**config.mk**
```make
export PLATFORM = asap7
export DESIGN_NAME = boot_loader_flat
export DESIGN_NICKNAME = d
export VERILOG_FILES = /design/src/rtl/boot_loader_if.sv /design/src/rtl/boot_loader.sv /design/src/flat_wrapper.sv
export SDC_FILE = /design/constraint.sdc
export NUM_CORES = 1
export LEC_CHECK = 0
export BUFFER_PORTS_ARGS = -buffer_cell BUFx2_ASAP7_75t_R
export CORE_ASPECT_RATIO = 1.1
export CORE_UTILIZATION = 40
export CORNER = WC
export CTS_BUF_LIST = BUFx16f_ASAP7_75t_R
export DETAILED_ROUTE_END_ITERATION = 7
export SYNTH_ARGS = -nofsm -noshare
export SYNTH_HDL_FRONTEND = slang
export SYNTH_SLANG_ARGS = --single-unit
```
**constraint.sdc**
```tcl
# times in ps, capacitances in fF
create_clock -name i_clk -period 720 [get_ports i_clk]
set_clock_uncertainty 10 [all_clocks]
set_input_delay 144 -clock i_clk [delete_from_list [all_inputs] [get_ports i_clk]]
set_output_delay 144 -clock i_clk [all_outputs]
set_load 10 [all_outputs]
```
**src/rtl/boot_loader_if.sv**
```systemverilog
// Bring-up bus bundle around boot_loader: the UART RX byte stream, the CPU's
// RAM request lines and the RAM port that the loader drives.
//
// Byte handshake: the receiver holds rx_valid and rx_data steady until it sees
// rx_rd; a byte is transferred in exactly the cycles where rx_valid && rx_rd,
// and rx_rd is never raised without rx_valid.
interface boot_loader_if;
    logic        rx_valid;
    logic [7:0]  rx_data;
    logic        rx_rd;

    logic        cpu_mem_re;
    logic        cpu_mem_we;
    logic [0:15] cpu_mem_raddr;
    logic [0:15] cpu_mem_waddr;
    logic [0:15] cpu_mem_wdata;

    logic        ram_re;
    logic        ram_we;
    logic [0:15] ram_raddr;
    logic [0:15] ram_waddr;
    logic [0:15] ram_wdata;

    // Loader side: owns rx_rd and the RAM port.
    modport master (
        input  rx_valid, rx_data,
        input  cpu_mem_re, cpu_mem_we, cpu_mem_raddr, cpu_mem_waddr, cpu_mem_wdata,
        output rx_rd,
        output ram_re, ram_we, ram_raddr, ram_waddr, ram_wdata
    );

    // Environment side: UART receiver, CPU and RAM.
    modport slave (
        output rx_valid, rx_data,
        output cpu_mem_re, cpu_mem_we, cpu_mem_raddr, cpu_mem_waddr, cpu_mem_wdata,
        input  rx_rd,
        input  ram_re, ram_we, ram_raddr, ram_waddr, ram_wdata
    );
endinterface

```
**src/rtl/boot_loader.sv**
```systemverilog
// boot_loader: after a fixed hold-off either releases the CPU immediately or
// loads a framed, checksummed program image from the UART into the program
// RAM, then hands the RAM port to the CPU by combinational pass-through.
// Frame: 0x55, LEN_HI, LEN_LO, 2*N payload bytes (high byte first), CSUM,
// where CSUM is the XOR of LEN_HI, LEN_LO and every payload byte.
// o_state exposes the FSM encoding: HOLD=0 SYNC=1 LEN_HI=2 LEN_LO=3
// DATA_HI=4 DATA_LO=5 CSUM=6 RUN=7 ERROR=8.
module boot_loader #(
    parameter int HOLDOFF      = 40,
    parameter int BYTE_TIMEOUT = 1200000,
    parameter int MEM_WORDS    = 4096
) (
    input  logic          i_clk,
    input  logic          i_reset,
    input  logic          i_boot_skip,
    boot_loader_if.master bus,
    output logic          o_cpu_run,
    output logic          o_load_error,
    output logic          o_busy,
    output logic [0:15]   o_words_loaded,
    output logic [3:0]    o_state
);
    localparam logic [7:0] SYNC_BYTE = 8'h55;

    typedef enum logic [3:0] {
        S_HOLD    = 4'd0,
        S_SYNC    = 4'd1,
        S_LEN_HI  = 4'd2,
        S_LEN_LO  = 4'd3,
        S_DATA_HI = 4'd4,
        S_DATA_LO = 4'd5,
        S_CSUM    = 4'd6,
        S_RUN     = 4'd7,
        S_ERROR   = 4'd8
    } state_t;

    state_t      r_state;
    state_t      w_next;

    logic [31:0] r_hold_cnt;
    logic [31:0] r_idle_cnt;
    logic        r_acc_prev;
    logic [7:0]  r_len_hi;
    logic [7:0]  r_hi;
    logic [7:0]  r_csum;
    logic [0:15] r_len;
    // words_loaded doubles as the write address counter.
    logic [0:15] r_words;
    logic        r_we;
    logic [0:15] r_waddr;
    logic [0:15] r_wdata;

    logic        w_rx_state;
    logic        w_timed_state;
    logic        w_accept;
    logic        w_timeout;
    logic        w_hold_done;
    logic        w_oversize;
    logic        w_last_word;
    logic [7:0]  w_byte;
    logic [0:15] w_len;

    assign w_byte        = bus.rx_data;
    assign w_rx_state    = (r_state >= S_SYNC) && (r_state <= S_CSUM);
    assign w_timed_state = (r_state >= S_LEN_HI) && (r_state <= S_CSUM);
    // Accepts are spaced by at least one idle cycle so rx_rd never stays high.
    assign w_accept      = w_rx_state && bus.rx_valid && !r_acc_prev;
    // An accept in the same cycle wins over the timeout.
    assign w_timeout     = w_timed_state && !w_accept && (r_idle_cnt == 32'(BYTE_TIMEOUT));
    assign w_hold_done   = (r_hold_cnt == 32'(HOLDOFF));
    assign w_len         = {r_len_hi, w_byte};
    assign w_oversize    = ({16'd0, w_len} > 32'(MEM_WORDS));
    assign w_last_word   = ((r_words + 16'd1) == r_len);

    assign bus.rx_rd      = w_accept;
    assign o_cpu_run      = (r_state == S_RUN);
    assign o_load_error   = (r_state == S_ERROR);
    assign o_busy         = (r_state != S_RUN) && (r_state != S_ERROR);
    assign o_words_loaded = r_words;
    assign o_state        = r_state;

    // FSM state register.
    always_ff @(posedge i_clk) begin
        if (i_reset) begin
            r_state <= S_HOLD;
        end else begin
            r_state <= w_next;
        end
    end

    // FSM next-state logic; a byte only moves the machine on an accept.
    always_comb begin
        w_next = r_state;
        case (r_state)
            S_HOLD:    if (w_hold_done) w_next = i_boot_skip ? S_RUN : S_SYNC;
            S_SYNC:    if (w_accept && (w_byte == SYNC_BYTE)) w_next = S_LEN_HI;
            S_LEN_HI:  if (w_accept) w_next = S_LEN_LO;
            S_LEN_LO: begin
                if (w_accept) begin
                    if (w_oversize)         w_next = S_ERROR;
                    else if (w_len == 16'd0) w_next = S_CSUM;
                    else                    w_next = S_DATA_HI;
                end
            end
            S_DATA_HI: if (w_accept) w_next = S_DATA_LO;
            S_DATA_LO: if (w_accept) w_next = w_last_word ? S_CSUM : S_DATA_HI;
            S_CSUM:    if (w_accept) w_next = (w_byte == r_csum) ? S_RUN : S_ERROR;
            S_RUN:     w_next = S_RUN;
            S_ERROR:   w_next = S_ERROR;
            default:   w_next = S_HOLD;
        endcase
        if (w_timeout) w_next = S_SYNC;
    end

    // Datapath: hold-off and idle counters, frame fields, checksum and the registered write.
    always_ff @(posedge i_clk) begin
        if (i_reset) begin
            r_hold_cnt <= '0;
            r_idle_cnt <= '0;
            r_acc_prev <= 1'b0;
            r_len_hi   <= '0;
            r_hi       <= '0;
            r_csum     <= '0;
            r_len      <= '0;
            r_words    <= '0;
            r_we       <= 1'b0;
            r_waddr    <= '0;
            r_wdata    <= '0;
        end else begin
            r_acc_prev <= w_accept;
            r_we       <= 1'b0;
            if (r_state == S_HOLD) r_hold_cnt <= r_hold_cnt + 32'd1;
            if (!w_timed_state || w_accept) r_idle_cnt <= '0;
            else                            r_idle_cnt <= r_idle_cnt + 32'd1;
            if (w_accept) begin
                case (r_state)
                    S_SYNC: begin
                        if (w_byte == SYNC_BYTE) begin
                            r_csum  <= '0;
                            r_words <= '0;
                        end
                    end
                    S_LEN_HI: begin
                        r_len_hi <= w_byte;
                        r_csum   <= r_csum ^ w_byte;
                    end
                    S_LEN_LO: begin
                        r_len  <= w_len;
                        r_csum <= r_csum ^ w_byte;
                    end
                    S_DATA_HI: begin
                        r_hi   <= w_byte;
                        r_csum <= r_csum ^ w_byte;
                    end
                    S_DATA_LO: begin
                        r_we    <= 1'b1;
                        r_waddr <= r_words;
                        r_wdata <= {r_hi, w_byte};
                        r_words <= r_words + 16'd1;
                        r_csum  <= r_csum ^ w_byte;
                    end
                    default: ;
                endcase
            end
        end
    end

    // RAM port: CPU pass-through in RUN, otherwise only the loader's write pulse.
    always_comb begin
        bus.ram_re    = 1'b0;
        bus.ram_we    = r_we;
        bus.ram_raddr = '0;
        bus.ram_waddr = r_waddr;
        bus.ram_wdata = r_wdata;
        if (r_state == S_RUN) begin
            bus.ram_re    = bus.cpu_mem_re;
            bus.ram_we    = bus.cpu_mem_we;
            bus.ram_raddr = bus.cpu_mem_raddr;
            bus.ram_waddr = bus.cpu_mem_waddr;
            bus.ram_wdata = bus.cpu_mem_wdata;
        end
    end
endmodule

```
**src/flat_wrapper.sv**
```systemverilog
// flat-port wrapper written by rule: the top's interface ports become plain ports
module boot_loader_flat 
#(
    parameter int HOLDOFF      = 40,
    parameter int BYTE_TIMEOUT = 1200000,
    parameter int MEM_WORDS    = 4096
)
  (i_clk, i_reset, i_boot_skip, o_cpu_run, o_load_error, o_busy, o_words_loaded, o_state, bus_rx_valid, bus_rx_data, bus_cpu_mem_re, bus_cpu_mem_we, bus_cpu_mem_raddr, bus_cpu_mem_waddr, bus_cpu_mem_wdata, bus_rx_rd, bus_ram_re, bus_ram_we, bus_ram_raddr, bus_ram_waddr, bus_ram_wdata);
  boot_loader_if bus_i ();
  input  logic i_clk;
  input  logic i_reset;
  input  logic i_boot_skip;
  output logic o_cpu_run;
  output logic o_load_error;
  output logic o_busy;
  output logic [0:15] o_words_loaded;
  output logic [3:0] o_state;
  input wire logic [$bits(bus_i.rx_valid)-1:0] bus_rx_valid;
  input wire logic [$bits(bus_i.rx_data)-1:0] bus_rx_data;
  input wire logic [$bits(bus_i.cpu_mem_re)-1:0] bus_cpu_mem_re;
  input wire logic [$bits(bus_i.cpu_mem_we)-1:0] bus_cpu_mem_we;
  input wire logic [$bits(bus_i.cpu_mem_raddr)-1:0] bus_cpu_mem_raddr;
  input wire logic [$bits(bus_i.cpu_mem_waddr)-1:0] bus_cpu_mem_waddr;
  input wire logic [$bits(bus_i.cpu_mem_wdata)-1:0] bus_cpu_mem_wdata;
  output wire logic [$bits(bus_i.rx_rd)-1:0] bus_rx_rd;
  output wire logic [$bits(bus_i.ram_re)-1:0] bus_ram_re;
  output wire logic [$bits(bus_i.ram_we)-1:0] bus_ram_we;
  output wire logic [$bits(bus_i.ram_raddr)-1:0] bus_ram_raddr;
  output wire logic [$bits(bus_i.ram_waddr)-1:0] bus_ram_waddr;
  output wire logic [$bits(bus_i.ram_wdata)-1:0] bus_ram_wdata;
  assign bus_i.rx_valid = bus_rx_valid;
  assign bus_i.rx_data = bus_rx_data;
  assign bus_i.cpu_mem_re = bus_cpu_mem_re;
  assign bus_i.cpu_mem_we = bus_cpu_mem_we;
  assign bus_i.cpu_mem_raddr = bus_cpu_mem_raddr;
  assign bus_i.cpu_mem_waddr = bus_cpu_mem_waddr;
  assign bus_i.cpu_mem_wdata = bus_cpu_mem_wdata;
  assign bus_rx_rd = bus_i.rx_rd;
  assign bus_ram_re = bus_i.ram_re;
  assign bus_ram_we = bus_i.ram_we;
  assign bus_ram_raddr = bus_i.ram_raddr;
  assign bus_ram_waddr = bus_i.ram_waddr;
  assign bus_ram_wdata = bus_i.ram_wdata;
  boot_loader #(.HOLDOFF(HOLDOFF), .BYTE_TIMEOUT(BYTE_TIMEOUT), .MEM_WORDS(MEM_WORDS)) u_core (.i_clk(i_clk), .i_reset(i_reset), .i_boot_skip(i_boot_skip), .bus(bus_i), .o_cpu_run(o_cpu_run), .o_load_error(o_load_error), .o_busy(o_busy), .o_words_loaded(o_words_loaded), .o_state(o_state));
endmodule
```
**asap7_excerpts/config.mk**
```make
# Some lines of asap7/config.mk
# The design's config.mk overrides what is set with ?=.
export DONT_USE_CELLS          = *x1p*_ASAP7* *xp*_ASAP7*
export DONT_USE_CELLS          += SDF* ICG*
export MIN_ROUTING_LAYER       ?= M2
export MIN_CLK_ROUTING_LAYER   ?= M4
export MAX_ROUTING_LAYER       ?= M7
```
**asap7_excerpts/tech.lef**
```lef
# Some lines of asap7/lef/asap7_tech_1x_201209.lef
LAYER M2
  TYPE ROUTING ;
  DIRECTION HORIZONTAL ;
  WIDTH 0.018 ;
  PITCH 0.045 0.036 ;
END M2
LAYER M3
  TYPE ROUTING ;
  DIRECTION VERTICAL ;
  PITCH 0.036 ;
  WIDTH 0.018 ;
END M3
LAYER M4
  TYPE ROUTING ;
  DIRECTION HORIZONTAL ;
  PITCH 0.048 ;
  WIDTH 0.024 ;
END M4
LAYER M5
  TYPE ROUTING ;
  DIRECTION VERTICAL ;
  PITCH 0.048 ;
  WIDTH 0.024 ;
END M5
LAYER M6
  TYPE ROUTING ;
  DIRECTION HORIZONTAL ;
  PITCH 0.064 ;
  WIDTH 0.032 ;
END M6
LAYER M7
  TYPE ROUTING ;
  DIRECTION VERTICAL ;
  PITCH 0.064 ;
  WIDTH 0.032 ;
  TYPE ROUTING ;
  DIRECTION VERTICAL ;
END M7
# Some lines of asap7/lef/asap7sc7p5t_28_R_1x_220121a.lef
SITE asap7sc7p5t
  CLASS CORE ;
  SIZE 0.054 BY 0.270 ;
END asap7sc7p5t
```
**asap7_excerpts/setRC.tcl**
```tcl
# Some lines of asap7/setRC.tcl
# kohm/um and fF/um, for estimates until the routed wires are extracted.
set_layer_rc -layer M2 -resistance 4.62311E-02 -capacitance 1.84542E-01
set_layer_rc -layer M3 -resistance 3.63251E-02 -capacitance 1.53955E-01
set_layer_rc -layer M4 -resistance 2.03083E-02 -capacitance 1.89434E-01
set_layer_rc -layer M5 -resistance 1.93005E-02 -capacitance 1.71593E-01
set_layer_rc -layer M6 -resistance 1.18619E-02 -capacitance 1.76146E-01
set_layer_rc -layer M7 -resistance 1.25311E-02 -capacitance 1.47030E-01
set_wire_rc -signal -resistance 3.23151E-02 -capacitance 1.73323E-01
set_wire_rc -clock -resistance 5.13971E-02 -capacitance 1.44549E-01
```
**asap7_excerpts/cells.lib**
```liberty
/* An excerpt, not the whole library; the values are those that the flow read. Cells: for some kinds
   of gate, the type with the most instances after synthesis. It also covers part of the worst setup
   path after synthesis. Some of that path's arcs have their delay table, in full. All files have
   the units and conditions of the first. Everything else is left out. */
/* asap7/lib/NLDM/asap7sc7p5t_INVBUF_RVT_SS_nldm_220122.lib.gz */
library (asap7sc7p5t_INVBUF_RVT_SS_nldm_211120) {
  delay_model : table_lookup;
  capacitive_load_unit (1,ff);
  leakage_power_unit : "1pW";
  time_unit : "1ps";
  voltage_unit : "1V";
  nom_temperature : 100;
  nom_voltage : 0.63;
  operating_conditions (PVT_0P63V_100C) {
    process : 1;
    temperature : 100;
    voltage : 0.63;
  }
  lu_table_template (delay_template_7x7_x1) {
    variable_1 : input_net_transition;
    variable_2 : total_output_net_capacitance;
  }
  cell (BUFx2_ASAP7_75t_R) {
    area : 0.0729;
    leakage_power () {
      value : 1885.9;
    }
    pin (Y) {
      direction : output;
      function : "A";
      max_capacitance : 92.16;
      timing () {
        related_pin : "A";
        timing_sense : positive_unate;
        timing_type : combinational;
        cell_rise (delay_template_7x7_x1) {
          index_1 ("5, 10, 20, 40, 80, 160, 320");
          index_2 ("1.44, 2.88, 5.76, 11.52, 23.04, 46.08, 92.16");
          values ( \
            "24.4071, 29.7048, 39.3654, 58.0474, 95.0163, 168.819, 316.285", \
            "26.3042, 31.6256, 41.1868, 59.9505, 96.839, 170.67, 318.201", \
            "29.897, 35.1704, 44.8399, 63.53, 100.531, 174.337, 321.807", \
            "36.702, 41.9959, 51.6744, 70.2806, 107.291, 181.112, 328.579", \
            "46.8935, 52.3365, 62.1418, 80.8792, 117.768, 191.583, 339.081", \
            "60.9308, 66.7068, 76.5867, 95.437, 132.318, 205.994, 353.48", \
            "79.8397, 86.3696, 96.8407, 115.442, 152.355, 226.391, 373.977" \
          );
        }
      }
    }
    pin (A) {
      direction : input;
      capacitance : 0.5065;
    }
  }
}
/* asap7/lib/NLDM/asap7sc7p5t_SEQ_RVT_SS_nldm_220123.lib */
library (asap7sc7p5t_SEQ_RVT_SS_nldm_220123) {
  cell (DFFHQNx1_ASAP7_75t_R) {
    area : 0.2916;
    leakage_power () {
      value : 3148.24;
    }
    pin (QN) {
      direction : output;
      function : "IQN";
      max_capacitance : 46.08;
    }
    pin (CLK) {
      direction : input;
      capacitance : 0.446638;
    }
    pin (D) {
      direction : input;
      capacitance : 0.524726;
    }
    ff (IQN,IQNN) {
      clocked_on : "CLK";
      next_state : "!D";
    }
  }
}
/* asap7/lib/NLDM/asap7sc7p5t_SIMPLE_RVT_SS_nldm_211120.lib.gz */
library (asap7sc7p5t_SIMPLE_RVT_SS_nldm_211120) {
  lu_table_template (delay_template_7x7_x1) {
    variable_1 : input_net_transition;
    variable_2 : total_output_net_capacitance;
  }
  cell (NAND2x1_ASAP7_75t_R) {
    area : 0.08748;
    leakage_power () {
      value : 1019.9;
    }
    pin (Y) {
      direction : output;
      function : "(!A) + (!B)";
      max_capacitance : 46.08;
    }
    pin (A) {
      direction : input;
      capacitance : 0.924899;
    }
    pin (B) {
      direction : input;
      capacitance : 0.924444;
    }
  }
  cell (NOR2x1_ASAP7_75t_R) {
    area : 0.08748;
    pin (Y) {
      direction : output;
      function : "(!A * !B)";
      max_capacitance : 46.08;
      timing () {
        related_pin : "B";
        timing_sense : negative_unate;
        timing_type : combinational;
        cell_rise (delay_template_7x7_x1) {
          index_1 ("5, 10, 20, 40, 80, 160, 320");
          index_2 ("0.72, 1.44, 2.88, 5.76, 11.52, 23.04, 46.08");
          values ( \
            "12.1889, 16.9342, 26.1668, 44.5129, 81.1016, 154.208, 300.317", \
            "13.4956, 18.2622, 27.5688, 45.9378, 82.7083, 155.675, 301.895", \
            "16.5138, 21.2471, 30.6211, 48.9933, 85.4895, 158.619, 304.702", \
            "20.4932, 26.8619, 36.9603, 55.316, 91.9271, 164.929, 310.919", \
            "25.4163, 33.7926, 47.462, 68.3238, 104.858, 177.894, 323.032", \
            "30.898, 42.3245, 60.5409, 88.2329, 130.883, 203.894, 349.498", \
            "36.5327, 51.5052, 75.9461, 112.316, 169.817, 256.109, 400.973" \
          );
        }
      }
    }
    pin (A) {
      direction : input;
      capacitance : 0.940205;
    }
    pin (B) {
      direction : input;
      capacitance : 0.955654;
    }
  }
  cell (OR3x1_ASAP7_75t_R) {
    area : 0.08748;
    pin (Y) {
      direction : output;
      function : "(A) + (B) + (C)";
      max_capacitance : 46.08;
      timing () {
        related_pin : "C";
        timing_sense : positive_unate;
        timing_type : combinational;
        cell_fall (delay_template_7x7_x1) {
          index_1 ("5, 10, 20, 40, 80, 160, 320");
          index_2 ("0.72, 1.44, 2.88, 5.76, 11.52, 23.04, 46.08");
          values ( \
            "43.1336, 48.6578, 57.6897, 73.1781, 101.795, 157.706, 269.092", \
            "44.2832, 49.8127, 58.8612, 74.3498, 102.966, 158.86, 270.26", \
            "46.2898, 51.8108, 60.8392, 76.32, 104.954, 160.882, 272.265", \
            "49.9615, 55.4759, 64.4735, 79.9924, 108.598, 164.506, 275.89", \
            "55.8616, 61.5917, 70.8082, 86.4769, 115.17, 171.063, 282.463", \
            "63.9555, 70.0792, 79.7669, 95.8531, 124.937, 181.136, 292.48", \
            "75.9836, 82.5547, 92.858, 109.67, 139.301, 195.703, 307.468" \
          );
        }
      }
    }
    pin (A) {
      direction : input;
      capacitance : 0.549179;
    }
    pin (B) {
      direction : input;
      capacitance : 0.510903;
    }
    pin (C) {
      direction : input;
      capacitance : 0.511424;
    }
  }
}
```
# Word level (Yosys, flattened, before mapping)
# Index checks and enable logic that the tools add are counted.
[word_totals]
register_bits = 158
elab_cells = 104
[classes]
add_sub_neg = 3
order_cmp = 4
eq_ne = 30
mux = 24
n_bitwise = 2
reduce_logical = 28
[op_table]
columns = ["cell", "count"]
rows = [
  ["32-bit by 1-bit adder with 32-bit output (second input constant)", 2],
  ["16-bit two-way mux", 4],
  ["4-bit two-way mux", 9],
  ["4-bit one-hot mux with 9 select lines", 1],
  ["32-bit by 21-bit == test with 1-bit output (second input constant)", 1],
  ["32-bit by 6-bit == test with 1-bit output (second input constant)", 1],
  ["16-bit one-hot mux with 2 select lines", 1],
  ["3-bit by 1-bit inequality test with 1-bit output (second input constant)", 7],
  ["16-bit by 1-bit adder with 16-bit output (second input constant)", 1],
  ["16-bit == test", 1],
  ["4-bit by 3-bit == test with 1-bit output (second input constant)", 4],
  ["16-bit by 13-bit > comparator with 1-bit output (second input constant)", 1],
  ["16-bit zero test", 1],
  ["2-bit by 1-bit inequality test with 1-bit output (second input constant)", 8],
  ["8-bit one-hot mux with 2 select lines", 1],
  ["7-bit AND reduction", 2],
  ["4-bit by 2-bit == test with 1-bit output (second input constant)", 2],
  ["8-bit by 7-bit == test with 1-bit output (second input constant)", 1],
  ["8-bit == test", 1],
  ["1-bit logical AND", 8],
  ["8-bit two-way mux", 1],
  ["2-bit AND reduction", 4],
  ["8-bit bitwise XOR", 1],
  ["3-bit AND reduction", 2],
  ["other kinds (17)", 26],
]

# Depth between registers and ports, before layout
[logic_depth]
word_depth = 9
ltp_mapped = 11
mapped_depth_nobuf = 7

# Least setup slack after synthesis
# No wires, ideal clock.
[synth_timing]
kind = "register to output"
startpoint = "register u_core.r_state[3] (netlist: u_core.o_state[3])"
endpoint = "output o_busy"
arrival_time_ps = 510.0
t_required_ps = 566.0
slack_ps = 56.0
path_stages_with_launch = 8
path_cell_list = "DFFHQNx1 BUFx6f INVx1 OR3x1 NOR2x1 BUFx2 BUFx2 NOR2x1"
[synth_between]
elab_chain_len = 2
[synth_lines]
columns = ["element", "line", "rtl"]
rows = [
  ["start: declaration", "boot_loader.sv:37", "state_t r_state;"],
  ["start signal: assignment", "boot_loader.sv:87", "r_state <= w_next;"],
  ["4-bit by 3-bit inequality test with 1-bit output or 4-bit inequality test (tied branches)", "boot_loader.sv:78", "assign o_busy = (r_state != S_RUN) && (r_state != S_ERROR);"],
  ["1-bit logical AND (*)", "boot_loader.sv:78", ""],
  ["end: declaration", "flat_wrapper.sv:15", "output logic o_busy;"],
]
# Every way passes the cells marked *; elsewhere a longest branch is shown, timed or not.

# Worst setup path after layout
[layout_timing]
startpoint = "register u_core.r_state[3] (netlist: u_core.o_state[3])"
endpoint = "output bus_ram_wdata[8]"
[layout_between]
elab_chain_len = 2
[layout_lines]
columns = ["element", "line", "rtl"]
rows = [
  ["4-bit by 3-bit == test with 1-bit output", "boot_loader.sv:175", "if (r_state == S_RUN) begin"],
  ["16-bit two-way mux", "boot_loader.sv:175", ""],
  ["end: declaration", "flat_wrapper.sv:30", "output wire logic [$bits(bus_i.ram_wdata)-1:0] bus_ram_wdata;"],
]
# No other way between the ends.

# The excerpt's cells in the synthesized netlist
[synth_cells_by_type]
columns = ["lib_cell", "count", "total_area_um2"]
rows = [
  ["DFFHQNx1", 158, 46.073],
  ["BUFx2", 119, 8.675],
  ["NAND2x1", 100, 8.748],
  ["NOR2x1", 56, 4.899],
  ["OR3x1", 44, 3.849],
  ["types not in the excerpt (25)", 512, 51.117],
  ["total", 989, 123.361],
]

# Slew, load and delay along the worst setup path after synthesis
# No wires, ideal clock.
[synth_path_start]
kind = "register to output"
launch_clock_arrival_ps = 0.0
[synth_arcs]
columns = ["lib_cell", "arc", "edges", "input_slew_ps", "fanout", "load_cap_fF", "arc_delay_ps", "t_out_ps"]
rows = [
  ["DFFHQNx1", "CLK->QN", "rise->rise", 0.0, 1, 1.12, 71.3, 71.3],
  ["BUFx6f", "A->Y", "rise->rise", 34.2, 9, 6.92, 35.9, 107.2],
  ["INVx1", "A->Y", "rise->fall", 23.0, 4, 11.46, 66.9, 174.1],
  ["OR3x1", "C->Y", "fall->fall", 115.3, 3, 2.05, 69.3, 243.4],
  ["NOR2x1", "B->Y", "fall->rise", 34.0, 4, 2.03, 29.2, 272.6],
  ["BUFx2", "A->Y", "rise->rise", 39.8, 10, 7.31, 56.6, 329.2],
  ["BUFx2", "A->Y", "rise->rise", 57.3, 10, 14.87, 85.6, 414.8],
  ["NOR2x1", "B->Y", "rise->fall", 110.5, 1, 10.00, 95.1, 510.0],
]
[synth_path_end]
arrival_time_ps = 510.0
t_required_ps = 566.0
slack_ps = 56.0

==> flow_summary.toml <==
[routing]
drcViolationCount = 0
dr.pass1.iters = 4
vias = 8284
viasPerCell = 6.96
routed_wirelength_mm = 2.36
wire_per_inst_um = 1.98
ant_nets = 0
first_iter_violations = 206

[grt]
grt_use_total = 0.0746
grt_pass1_wl_mm = 3.70
grt_pass1_vias = 7527
grt_overflow_total = 0
grt_max_degree = 57

[pwr]
total_power_uw = 656
switching_share = 0.304
clockPowerShare = 0.374
comb_power_share = 0.258
leakage_uw = 2.02
power.switching_uw = 199
seq_power_share = 0.368
p_int_uw = 455
p_per_area_mw_per_mm2 = 4780
peakVddDrop_mv = 2.99

[sta]
worst-slew-pin-transition_ps = 221
setup_violations = 0
fin_crit_sh = 0.958
rsz0062_at_grt = "false"
hold_violations = 0
fin_tns_setup_ps = 0
period_minus_slack_ps = 689
drv_slew = 0
max_freq_ghz = 1.45
hold_ws_ps = 78.0
maxSlewHeadroom = 0.308

[floorplan]
initial_core_util = 0.409
io-pin-count = 136
row_count = 67
die_area_um2 = 383
die_w_um = 18.7
fp.dieH_um = 20.4
design.core.area_um2 = 302

[worst_setup_path]
critPathBufInv = 3
worstPathMaxFanout = 22
critical_path_class = "reg -> out"
worstSetupEndpointType = "output pin"
cp_top_family = "buffers and inverters"
critical_path.cell_chain = "INVx1, OR3x1, NOR2x2, BUFx6f, NOR2x1, AO21x1, BUFx2"
critPathMaxStageDelay_ps = 107
worstPathArrival_ps = 535
cp_slowest_cell = "DFFHQNx1"
cp-start-kind = "flop"
worst_ep_required_time_ps = 566

[clock_tree]
cts_hold_buf = 0
cts_root_buf = "BUFx16f"
clock-sinks = 158
worstSkewPairLatency_ps = 84
cts.clk_slew.worst_paths_ps = 18
clockBufferDepth = 2
postCtsSetupRepairBufs = 0
htree_levels = 4
cts_buffers = 17
cts_tree = "built"

[finish]
drive_gt1_frac = 0.384
area_growth_pct = 11.4
nets = 1105
final_cell_mix = "DFFHQNx1 (158), BUFx2 (155), NAND2x1 (100)"
fin_cells = 1190
final_common_cell = "DFFHQNx1"
antennaDiodeCount = 0

[status]
status = "complete, no violations"

[synth]
synth_cells = 989
synth_top_area_frac = 0.373
synth_nets = 1051
yosysWarnings = 1
yosys.area.top_type = "DFFHQNx1"
synth_seq_cells = 158
syn_area_um2 = 123
synth_fa_ha_area_frac = 0
async_reset_ff_frac = 0
synth-xor-area-share = 0.0715
synth_seq_area_share = 0.373
synth_compound_area_frac = 0.163
yosys.area_share.simple = 0.293
synth_comb_area_leader = "simple AND/OR/NAND/NOR gates"
synthTopCellsByArea = "DFFHQNx1 (37%), NAND2x1 (7.1%), BUFx2 (7.0%)"
synth.distinct_cells = 30
dominantRegCellSynth = "DFFHQNx1"
syn_area_per_cell_um2 = 0.125

[job]
cap_violations = 0

[placed_design]
port_buffers = 135
gp_congestion = 0.555
placed_cells = 1158
hpwl_mm = 1.70

[min_path]
hold_path_class = "reg -> reg"
[per-layer routing]
metal | part of all wire | routed length (µm) | vias to the layer above | global-route usage
M6 | 0 | 0 | 0 | 0
M2 | 0.42 | 994 | 4453 | 0.180
M4 | 0.10 | 237 | 53 | 0.0259
M3 | 0.46 | 1080 | 359 | 0.141
M7 | 0 | 0 | - | 0
M1 | - | - | 3419 | -
M5 | 0.021 | 50 | 0 | 0.0175
[power groups by stage]
stage	sequential (µW)	combinational, µW	clock (µW)
finish	242	169	246
global route	242	177	255
detailed placement	247	169	0
global placement	248	169	0
floorplan	246	154	0
CTS	242	170	248
[cells in the mapped netlist (22+ instances only)]
cell	instances
AND2x2	45
AND3x1	53
AND4x1	22
AO21x1	59
BUFx2	119
DFFHQNx1	158
INVx1	68
NAND2x1	100
NOR2x1	56
OA211x2	63
OA21x2	26
OR3x1	44
OR4x1	33
XNOR2x2	27
XOR2x2	28
[layout make-up]
type	instances	area [µm²]
Clock buffer	20	6.42
Clock inverter	12	0.948
Fill cell	1563	164
Inverter	68	3.00
Multi-Input combinational cell	638	65.1
Sequential cell	158	46.1
Tap cell	134	3.91
Timing Repair Buffer	160	12.0
[worst paths after layout]
check	cells past startpoint	startpoint	end	slack, ps
max reg2reg	8	u_core.o_state[3]	u_core.r_hold_cnt[22]	74
max	7	u_core.o_state[3]	bus_ram_wdata[8]	31
min	1	u_core.r_hold_cnt[28]	u_core.r_hold_cnt[28]	78
min reg2reg	1	u_core.r_hold_cnt[28]	u_core.r_hold_cnt[28]	78
[stage by stage]
stage	cell area [µm²]	util	worst slack, ps
floorplan	123	-	56.0
detailed placement	130	0.431	75.7
finish	137	0.455	30.5
global route	137	0.455	6.27
CTS	137	0.455	28.4
global placement	130	0.431	79.7
[registers in the layout (all words and copies together) (netlist names)]
name                   flops
u_core.r_hold_cnt         32
u_core.r_idle_cnt         32
u_core.o_words_loaded     16
u_core.r_len              16
u_core.r_waddr            16
u_core.r_wdata            16
u_core.r_csum              8
u_core.r_hi                8
u_core.r_len_hi            8
u_core.o_state             4
u_core.r_acc_prev          1
u_core.r_we                1
[repair_timing]
| action | 4_1_cts | 5_1_grt |
|---|---|---|
| endpoints found under the hold margin | 0 | 0 |
| setup endpoints to repair | 22 | 0 |
| gates resized for setup | 1 | 0 |
[cells by family (layout without fill, tap and decap cells)]
family / count (synthesis) / after routing
compound gates: 188 / 188
xor+xnor: 55 / 55
buf+inv: 193 / 260
flops: 158 / 158
simple gates: 395 / 395
(Power assumes the default switching activity.)
